===== src/rtl/pkg_tpu.sv =====
// Shared types for the issue scheduler: issue-number type, FSM state and op class
// encodings, plus the modular token-age helper used by the writeback arbiter.
package pkg_tpu;

  localparam int ISSUE_W = 8;

  typedef logic [ISSUE_W-1:0] issue_no_t;

  typedef enum logic [1:0] {
    ST_IDLE  = 2'd0,
    ST_RUN   = 2'd1,
    ST_DRAIN = 2'd2
  } sched_state_e;

  typedef enum logic {
    CLS_ADD = 1'b0,
    CLS_MLT = 1'b1
  } op_class_e;

  // Distance back from the current issue number; wraps naturally at 2^ISSUE_W.
  function automatic issue_no_t token_age(input issue_no_t cur_no, input issue_no_t tok_no);
    return cur_no - tok_no;
  endfunction

endpackage


===== src/rtl/wb_age_arbiter.sv =====
// Combinational writeback arbiter: grants at most one finished pipe head per cycle,
// oldest token first, Mlt on a tie.
module wb_age_arbiter
  import pkg_tpu::*;
(
  input  issue_no_t i_cur_no,
  input  logic      i_done_mlt,
  input  issue_no_t i_done_no_mlt,
  input  logic      i_done_add,
  input  issue_no_t i_done_no_add,
  output logic      o_grant_mlt,
  output logic      o_grant_add
);

  issue_no_t w_age_mlt;
  issue_no_t w_age_add;
  logic      w_mlt_older;

  always_comb begin
    w_age_mlt   = token_age(i_cur_no, i_done_no_mlt);
    w_age_add   = token_age(i_cur_no, i_done_no_add);
    w_mlt_older = (w_age_mlt >= w_age_add);
  end

  assign o_grant_mlt = i_done_mlt & (~i_done_add | w_mlt_older);
  assign o_grant_add = i_done_add & ~o_grant_mlt;

endmodule


===== src/rtl/pipe_issue_sched.sv =====
// Issue scheduler for a multiply pipe and an add pipe: credit-based issue,
// oldest-first writeback grant and a start/flush/drain control FSM.
module pipe_issue_sched
  import pkg_tpu::*;
#(
  parameter int DEPTH_MLT = 7,
  parameter int DEPTH_ADD = 5
) (
  input  logic      clock,
  input  logic      reset,
  input  logic      I_Start,
  input  logic      I_Flush,
  input  logic      I_Req,
  input  logic      I_Class,
  output logic      O_Ack,
  output logic      O_Issue_Mlt,
  output logic      O_Issue_Add,
  output issue_no_t O_Issue_No,
  input  logic      I_Done_Mlt,
  input  logic      I_Done_Add,
  input  issue_no_t I_Done_No_Mlt,
  input  issue_no_t I_Done_No_Add,
  output logic      O_Grant_Mlt,
  output logic      O_Grant_Add,
  output issue_no_t O_Cur_No,
  output logic      O_Stall,
  output logic      O_Busy
);

  localparam int CW_MLT = $clog2(DEPTH_MLT + 1);
  localparam int CW_ADD = $clog2(DEPTH_ADD + 1);
  localparam logic [CW_MLT-1:0] FULL_MLT = CW_MLT'(DEPTH_MLT);
  localparam logic [CW_ADD-1:0] FULL_ADD = CW_ADD'(DEPTH_ADD);
  localparam int OUT_LIMIT = 2 ** (ISSUE_W - 1);

  sched_state_e      r_state;
  sched_state_e      w_state_nxt;
  issue_no_t         r_cur_no;
  logic [CW_MLT-1:0] r_credit_mlt;
  logic [CW_MLT-1:0] w_credit_mlt_nxt;
  logic [CW_ADD-1:0] r_credit_add;
  logic [CW_ADD-1:0] w_credit_add_nxt;
  int                w_outstanding;
  logic              w_credit_ok;
  logic              w_ack;
  logic              w_issue_mlt;
  logic              w_issue_add;
  logic              w_arb_mlt;
  logic              w_arb_add;
  logic              w_grant_mlt;
  logic              w_grant_add;
  logic              w_done_left;

  wb_age_arbiter u_arb (
    .i_cur_no      (r_cur_no),
    .i_done_mlt    (I_Done_Mlt),
    .i_done_no_mlt (I_Done_No_Mlt),
    .i_done_add    (I_Done_Add),
    .i_done_no_add (I_Done_No_Add),
    .o_grant_mlt   (w_arb_mlt),
    .o_grant_add   (w_arb_add)
  );

  // State register: reset discards all in-flight accounting immediately.
  always_ff @(posedge clock) begin
    // NOTE: all sequential state uses non-blocking assignments so every register
    // samples the pre-edge values of the others.
    if (!reset) begin
      r_state      <= ST_IDLE;
      r_cur_no     <= '0;
      r_credit_mlt <= FULL_MLT;
      r_credit_add <= FULL_ADD;
    end else begin
      r_state      <= w_state_nxt;
      r_credit_mlt <= w_credit_mlt_nxt;
      r_credit_add <= w_credit_add_nxt;
      if (w_ack) r_cur_no <= r_cur_no + 1'b1;
    end
  end

  // Output logic; every output is held low while reset is asserted.
  always_comb begin
    // NOTE: each combinationally assigned signal gets its value on every path
    // (here unconditionally) so no latch is inferred.
    w_outstanding = (DEPTH_MLT - int'(r_credit_mlt)) + (DEPTH_ADD - int'(r_credit_add));
    w_credit_ok   = (op_class_e'(I_Class) == CLS_MLT) ? (r_credit_mlt != '0)
                                                      : (r_credit_add != '0);
    w_ack         = reset & I_Req & (r_state == ST_RUN) & w_credit_ok
                  & (w_outstanding < OUT_LIMIT);
    w_issue_mlt   = w_ack & (op_class_e'(I_Class) == CLS_MLT);
    w_issue_add   = w_ack & (op_class_e'(I_Class) == CLS_ADD);
    w_grant_mlt   = reset & w_arb_mlt;
    w_grant_add   = reset & w_arb_add;
    O_Stall       = reset & I_Req & ~w_ack;
    O_Busy        = reset & ((r_state != ST_IDLE) | (w_outstanding != 0));
  end

  // Credits: issue takes one, grant returns one; a grant into a full pipe is dropped.
  always_comb begin
    w_credit_mlt_nxt = r_credit_mlt;
    if (w_grant_mlt && !w_issue_mlt) begin
      if (r_credit_mlt != FULL_MLT) w_credit_mlt_nxt = r_credit_mlt + 1'b1;
    end else if (w_issue_mlt && !w_grant_mlt) begin
      w_credit_mlt_nxt = r_credit_mlt - 1'b1;
    end

    w_credit_add_nxt = r_credit_add;
    if (w_grant_add && !w_issue_add) begin
      if (r_credit_add != FULL_ADD) w_credit_add_nxt = r_credit_add + 1'b1;
    end else if (w_issue_add && !w_grant_add) begin
      w_credit_add_nxt = r_credit_add - 1'b1;
    end
  end

  // A completion granted this cycle counts as consumed when deciding to leave DRAIN.
  assign w_done_left = (I_Done_Mlt & ~w_grant_mlt) | (I_Done_Add & ~w_grant_add);

  always_comb begin
    w_state_nxt = r_state;
    unique case (r_state)
      ST_IDLE:  if (I_Start && !I_Flush) w_state_nxt = ST_RUN;
      ST_RUN:   if (I_Flush) w_state_nxt = ST_DRAIN;
      ST_DRAIN: if ((w_credit_mlt_nxt == FULL_MLT) && (w_credit_add_nxt == FULL_ADD)
                    && !w_done_left) w_state_nxt = ST_IDLE;
      default:  w_state_nxt = ST_IDLE;
    endcase
  end

  assign O_Ack       = w_ack;
  assign O_Issue_Mlt = w_issue_mlt;
  assign O_Issue_Add = w_issue_add;
  assign O_Issue_No  = r_cur_no;
  assign O_Grant_Mlt = w_grant_mlt;
  assign O_Grant_Add = w_grant_add;
  assign O_Cur_No    = r_cur_no;

endmodule


===== config.mk =====
export PLATFORM = asap7
export DESIGN_NAME = pipe_issue_sched
export DESIGN_NICKNAME = d
export VERILOG_FILES = /design/src/rtl/pkg_tpu.sv /design/src/rtl/wb_age_arbiter.sv /design/src/rtl/pipe_issue_sched.sv
export SDC_FILE = /design/constraint.sdc
export NUM_CORES = 1
export LEC_CHECK = 0
export ABC_AREA = 1
export BUFFER_PORTS_ARGS = -buffer_cell BUFx2_ASAP7_75t_R
export CAP_MARGIN = 25
export CORE_AREA = 2 2 11.5 11.7
export CORNER = BC
export CTS_CLUSTER_DIAMETER = 20
export CTS_CLUSTER_SIZE = 20
export DETAILED_ROUTE_END_ITERATION = 8
export DIE_AREA = 0 0 13.5 13.7
export HOLD_SLACK_MARGIN = 10.0
export PLACE_DENSITY = 0.69
export SLEW_MARGIN = 20
export SYNTH_ARGS = -nofsm -noshare
export SYNTH_HDL_FRONTEND = slang
export SYNTH_SLANG_ARGS = --single-unit

===== constraint.sdc =====
# times in ps, capacitances in fF
create_clock -name clock -period 1074 [get_ports clock]
set_clock_uncertainty 10 [all_clocks]
set_input_delay 107.4 -clock clock [delete_from_list [all_inputs] [get_ports clock]]
set_output_delay 107.4 -clock clock [all_outputs]
set_load 2 [all_outputs]

==> run_results.csv, run 1 <==
group,metric,value,unit
status,status,"completed",
clock_tree,cts_hold_buf,0,
global_routing,track_usage,4.44,%
synthesis,synth_seq_cells,16,
critical_path,crit_arrival,374,ps
timing,fin_crit,492,ps
die,num_io_pins,47,
timing,finalHoldViolCount,0,
synthesis,ys_types,35,
routing,num_vias,2560,
routing,initialDrtViolationCount,36,
die,core_area,88.8,um^2
power_and_ir_drop,sw_frac_of_total,39.3,%
placed_design,place.gp.congestion,0.545,
power_and_ir_drop,p_clk_share,17.8,%
synthesis,synthXorXnorAreaFrac,15.6,%
timing,tightest_slew,92.8,ps
critical_path,crit_path_max_incr_delay,35,ps
critical_path,critPathCaptureType,"output port",
critical_path,crit_required,957,ps
clock_tree,postCtsSetupRepairBufs,0,
clock_tree,ctsResizeCount,0,
timing,final_max_slew_viol_count,0,
synthesis,yosysTopAreaCell,"DFFHQNx1",
worst_hold_path,hp-start,"r_state[1]$_SDFFE_PN0P_",
worst_hold_path,min_path_type,"flip-flop to flip-flop",
layout,final_nets,396,
synthesis,ys.flop_type,"DFFHQNx1",
critical_path,worstPathCellList,"BUFx2, NAND2x1, INVx1, FAx1, INVx1, OAI21x1, NAND3x1, NAND2x1, XNOR2x2, NOR2x1, OAI21x1, NOR2x1, OAI21x1, NOR2x1, BUFx2",
synthesis,syn-num-nets,362,
routing,wl_per_cell,1.53,um
timing,rsz0062_at_grt,"no",
die,initial_core_util,42.6,%
timing,max_freq,2030,MHz
layout,seq_area,4.67,um^2
synthesis,synthAdderAreaFrac,1.42,%
critical_path,crit_fanout,4,
synthesis,synth_simple_gate_area_share,38.7,%
layout,fillCellCount,486,
power_and_ir_drop,p_sw,0.0292,mW
timing,timing.slew.headroom,71.0,%
clock_tree,cts_tree,"done",
global_routing,grt_overflow,0,
timing,setup_viol,0,
critical_path,cp-start-kind,"input port",
layout,antennaDiodeCount,0,
routing,drt_wl_total,670,um
worst_hold_path,hold_end,"r_state[0]$_SDFFE_PN0P_",
routing,firstDrtPassIters,2,
synthesis,synthCells,336,
synthesis,synthTopCellsByArea,"DFFHQNx1 (12%), NAND2x1 (9.9%), NOR2x1 (9.5%), OAI21x1 (8.3%), AOI21x1 (7.1%)",
synthesis,syn_avg_cell_area,0.113,um^2
critical_path,cp-startpoint,"I_Done_No_Mlt[0]",
power_and_ir_drop,p_comb_share,49.5,%
power_and_ir_drop,p_seq_share,32.7,%
clock_tree,clk_pin_slew,21,ps
synthesis,yosysMostFrequentCell,"INVx1",
critical_path,critical_path_class,"input port to output port",
die,die_x,13.5,um
clock_tree,max-clock-path-buffers,2,
clock_tree,cts_root_buf,"BUFx2",
power_and_ir_drop,internal-power,0.0451,mW
placed_design,post-place-cells,435,
timing,setup_tns,0,ps
placed_design,post-dp-hpwl,607,um
synthesis,yosys_warnings,1,
routing,remaining_drc_errors,0,
placed_design,portBuffers,46,
routing,via_per_inst,5.83,
worst_hold_path,hold_path_depth,2,
layout,final_cells,439,
critical_path,r2r-end,"r_state[1]$_SDFFE_PN0P_",
synthesis,ys_seq_area_share,12.3,%
synthesis,synth_compound_area_share,21.8,%
clock_tree,clk_latency,32,ps
layout,multiInputGateArea,29.3,um^2
synthesis,synthTopCellsByCount,"INVx1 (45), NAND2x1 (43), NOR2x1 (41), OAI21x1 (27), AOI21x1 (23)",
timing,whs,45.1,ps
layout,utilization,47.4,%
die,dieArea,185,um^2
synthesis,async_flop_share,0,%
clock_tree,cts_buffers,3,
power_and_ir_drop,power_leakage,28.2,nW
critical_path,reg2reg_from,"O_Cur_No[1]$_SDFFE_PN0P_",
synthesis,synth_comb_area_leader,"simple AND/OR/NAND/NOR gates",
power_and_ir_drop,p_per_area,1770,nW/um^2
global_routing,grt_pass1_wl,1130,um
die,dieHeight,13.7,um
timing,setup_ws,582,ps
power_and_ir_drop,ir_drop,0.414,mV
timing,period_share,45.8,%
synthesis,syn-cell-area,37.9,um^2
global_routing,grt_max_degree,14,
critical_path,cp_slowest_cell,"FAx1",
layout,syn2layout_area_growth,11.1,%
synthesis,yosysTopAreaCellShare,12.3,%
routing,ant_nets,0,
critical_path,rrSetupSlack,686,ps
die,fp-row-count,35,
global_routing,grt_pass1_vias,2548,
run,maxCapViolCount,0,
clock_tree,clock-sinks,16,
layout,drive_gt1_share,35.2,%
clock_tree,htreeDepth,1,
placed_design,pre_cts_slack,584,ps
critical_path,r2r_cells,16,
-- cell families after synthesis --
kind of cell	after synthesis
and+or+nand+nor	142
AOI/OAI and AO/OA	71
xor gates and xnor gates	36
buffers and inverters	68
adders and majority gates	3
DFF	16
-- routing by layer --
metal  vias to the layer above  share of wire [%]  track usage [%]  wire (um)
M7                           -                  0                0          0
M6                           0                  0                0          0
M5                           0                3.7             1.26         25
M4                          32                7.0             1.46         47
M3                          93                 49             8.94        328
M2                        1341                 40             9.84        269
M1                        1094                  -                -          -
-- worst max-delay path by stage --
stage                        endpoint  cells past startpoint
after floorplan           O_Grant_Mlt                     13
after global placement    O_Grant_Mlt                     15
after detailed placement  O_Grant_Mlt                     15
after CTS                 O_Grant_Mlt                     15
after global routing      O_Grant_Mlt                     15
final                     O_Grant_Mlt                     15
-- power by group through the flow --
stage,Clock [mW],Sequential (mW),Combinational (mW)
floorplan,0,0.0249,0.0312
global placement,0,0.0252,0.0366
detailed placement,0,0.0252,0.0370
CTS,0.0134,0.0243,0.0370
global route,0.0140,0.0244,0.0386
finish,0.0132,0.0243,0.0368
-- through the flow --
stage | cell area [um^2] | power [mW]
floorplan | 37.9 | 0.0561
global placement | 41.7 | 0.0619
detailed placement | 41.7 | 0.0622
CTS | 42.0 | 0.0747
global route | 42.0 | 0.0770
finish | 42.0 | 0.0744
-- cells in the final DEF, fill, tap and decap left out, drive strengths merged, types with 2 or more instances in the layout --
cell type,Yosys,final
AO21,4,4
OR5,2,2
NAND3,10,10
NOR3,5,5
NAND2,47,47
OAI21,27,27
AND2,13,13
OR2,5,5
AND3,9,9
DFFHQN,16,16
XNOR2,17,17
INV,51,51
AOI21,23,23
XOR2,19,19
FA,2,2
NOR2,50,50
OA21,11,11
AOI211,3,3
BUF,17,50
-- sequential cells by signal (all words and copies together), names as in the netlist --
signal and flops:
r_credit_mlt 3, r_state 2, O_Cur_No 8, r_credit_add 3
-- final cells by class --
type / instances / share of cell area, %
Multi-Input combinational cell: 252 / 69.7
Sequential cell: 16 / 11.1
Timing Repair Buffer: 46 / 7.98
Inverter: 51 / 5.55
Tap cell: 70 / 4.85
Clock buffer: 4 / 0.798
-- worst max-delay path: cells and delay by family --
kind | cells | cell delay [ps]
AO/OA/AOI/OAI | 3 | 46
adder cells (fa/ha/maj) | 1 | 35
AND/OR/NAND/NOR | 6 | 81
buffers and inverters | 4 | 76
XOR/XNOR | 1 | 26
No activity file was read; power rests on OpenSTA's default activity.
==> run 2, diff against run 1 <==
clock period = 490 ps   (was 1074 ps; I/O delays follow)
==> run_results.csv, run 2 (synthesis results as in run 1) <==
group,metric,value,unit
clock_tree,cts_buffers,3,
critical_path,r2r_cells,18,
clock_tree,cts_hold_buf,0,
power_and_ir_drop,power,0.163,mW
timing,setup_viol,0,
routing,firstDrtPassIters,4,
die,core_area,88.8,um^2
timing,rsz0062_at_grt,"no",
power_and_ir_drop,ir_drop,0.804,mV
layout,final_nets,396,
timing,max_freq,2480,MHz
timing,timing.slew.headroom,71.3,%
die,dieHeight,13.7,um
placed_design,post-dp-hpwl,611,um
layout,fillCellCount,495,
global_routing,grt_max_degree,14,
layout,drive_gt1_share,35.2,%
clock_tree,ctsResizeCount,0,
die,dieArea,185,um^2
run,maxCapViolCount,0,
critical_path,critPathCaptureType,"output port",
global_routing,grt_pass1_vias,2499,
critical_path,worstPathCellList,"FAx1, INVx1, OAI21x1, NAND3x1, NAND2x1, XNOR2x2, NOR2x1, OAI21x1, NOR2x1, OAI21x1, NOR2x1, BUFx2",
clock_tree,clk_latency,33,ps
clock_tree,postCtsSetupRepairBufs,0,
timing,setup_tns,0,ps
die,initial_core_util,42.6,%
layout,layout_common_cells,"BUFx2 (49), INVx1 (45), NAND2x1 (43), NOR2x1 (41), OAI21x1 (27)",
critical_path,crit_fanout,7,
routing,m4_length,51,um
die,die_x,13.5,um
timing,fin_crit,403,ps
clock_tree,cts_tree,"done",
routing,ant_nets,0,
global_routing,grt_overflow,0,
critical_path,crit_path_max_incr_delay,65,ps
clock_tree,clock-sinks,16,
timing,final_max_slew_viol_count,0,
routing,wl_per_cell,1.54,um
critical_path,critical_path_class,"flip-flop to output port",
timing,finalHoldViolCount,0,
power_and_ir_drop,p_per_area,3880,nW/um^2
placed_design,place.gp.congestion,0.550,
clock_tree,cts_root_buf,"BUFx2",
critical_path,cp_top_family,"simple AND/OR/NAND/NOR gates",
routing,via_per_inst,5.92,
routing,drt-m2-wl,278,um
clock_tree,htreeDepth,1,
critical_path,crit_required,431,ps
layout,antennaDiodeCount,0,
global_routing,track_usage,4.53,%
clock_tree,clk_pin_slew,23,ps
routing,drt_wl_total,678,um
routing,remaining_drc_errors,0,
placed_design,portBuffers,46,
layout,largest_reg_flops,8,
worst_hold_path,min_path_type,"input port to flip-flop",
global_routing,grt_pass1_wl,1130,um
critical_path,crit_arrival,344,ps
critical_path,cp.depth,12,
critical_path,crit_buf_inv,2,
status,status,"completed",
layout,final_common_cell,"BUFx2",
power_and_ir_drop,power_leakage,28.2,nW
timing,tightest_slew,91.8,ps
worst_hold_path,hold_path_depth,3,
routing,highest_layer,"M5",
layout,syn2layout_area_growth,11.1,%
die,fp-row-count,35,
routing,wl_m3,322,um
die,num_io_pins,47,
routing,initialDrtViolationCount,36,
timing,period_share,82.2,%
routing,num_vias,2597,
clock_tree,max-clock-path-buffers,2,
critical_path,cp-start-kind,"flip-flop",
critical_path,cp_slowest_cell,"DFFHQNx1",
[run 2: layout make-up]
class                      instances  area (um^2)  share of cell area, %
clock buffer                       4        0.335                  0.798
inverter                          51         2.33                   5.55
multi-input combinational        252         29.3                   69.7
sequential                        16         4.67                   11.1
tap                               70         2.04                   4.85
timing repair buffer              46         3.35                   7.98
[run 2: worst register-to-register path, stage delays in order (launching register included)]
cell,delay [ps]
DFFHQNx1,67
FAx1,46
INVx1,29
NOR3x1,20
NAND2x1,18
NAND3x1,13
NAND2x2,12
NAND2x2,10
INVx1,9
NOR2x1,10
NAND2x1,11
AOI21x1,25
NAND3x2,28
NOR2x2,11
AOI21x1,14
NOR2x1,12
NAND2x1,12
OAI21x1,8
AOI21x1,9
[run 2: where the power goes]
group	internal, mW	total, mW	leakage (nW)	switching [mW]
sequential	0.0511	0.0533	2.45	0.00215
combinational	0.0346	0.0806	25.5	0.0459
clock	0.0132	0.0292	0.217	0.0160
total	0.0989	0.163	28.2	0.0640
[run 2: per-stage QoR]
| stage | utilization [%] | cells | instance area, um^2 | hold WS (ps) | setup WS [ps] |
|---|---|---|---|---|---|
| after floorplan | - | 336 | 37.9 | 41.8 | 130 |
| after global placement | 47.0 | 435 | 41.7 | 44.2 | 107 |
| after detailed placement | 47.0 | 435 | 41.7 | 45.1 | 103 |
| after CTS | 47.4 | 439 | 42.0 | 25.3 | 85.4 |
| after global routing | 47.4 | 439 | 42.0 | 25.0 | 68.7 |
| final | 47.4 | 439 | 42.0 | 25.8 | 87.1 |
[run 2: path summary, 6_finish.rpt]
path | from | endpoint | slack [ps]
max | O_Cur_No[1]$_SDFFE_PN0P_ | O_Grant_Mlt | 87
min | I_Start | r_state[0]$_SDFFE_PN0P_ | 26
max reg2reg | O_Cur_No[1]$_SDFFE_PN0P_ | r_state[1]$_SDFFE_PN0P_ | 106
min reg2reg | r_state[0]$_SDFFE_PN0P_ | r_state[1]$_SDFFE_PN0P_ | 46
[run 2: metal layers]
metal,global-route usage [%],vias up
M5,1.30,0
M6,0,0
M3,8.72,97
M1,-,1097
M7,0,-
M4,1.44,34
M2,10.5,1369
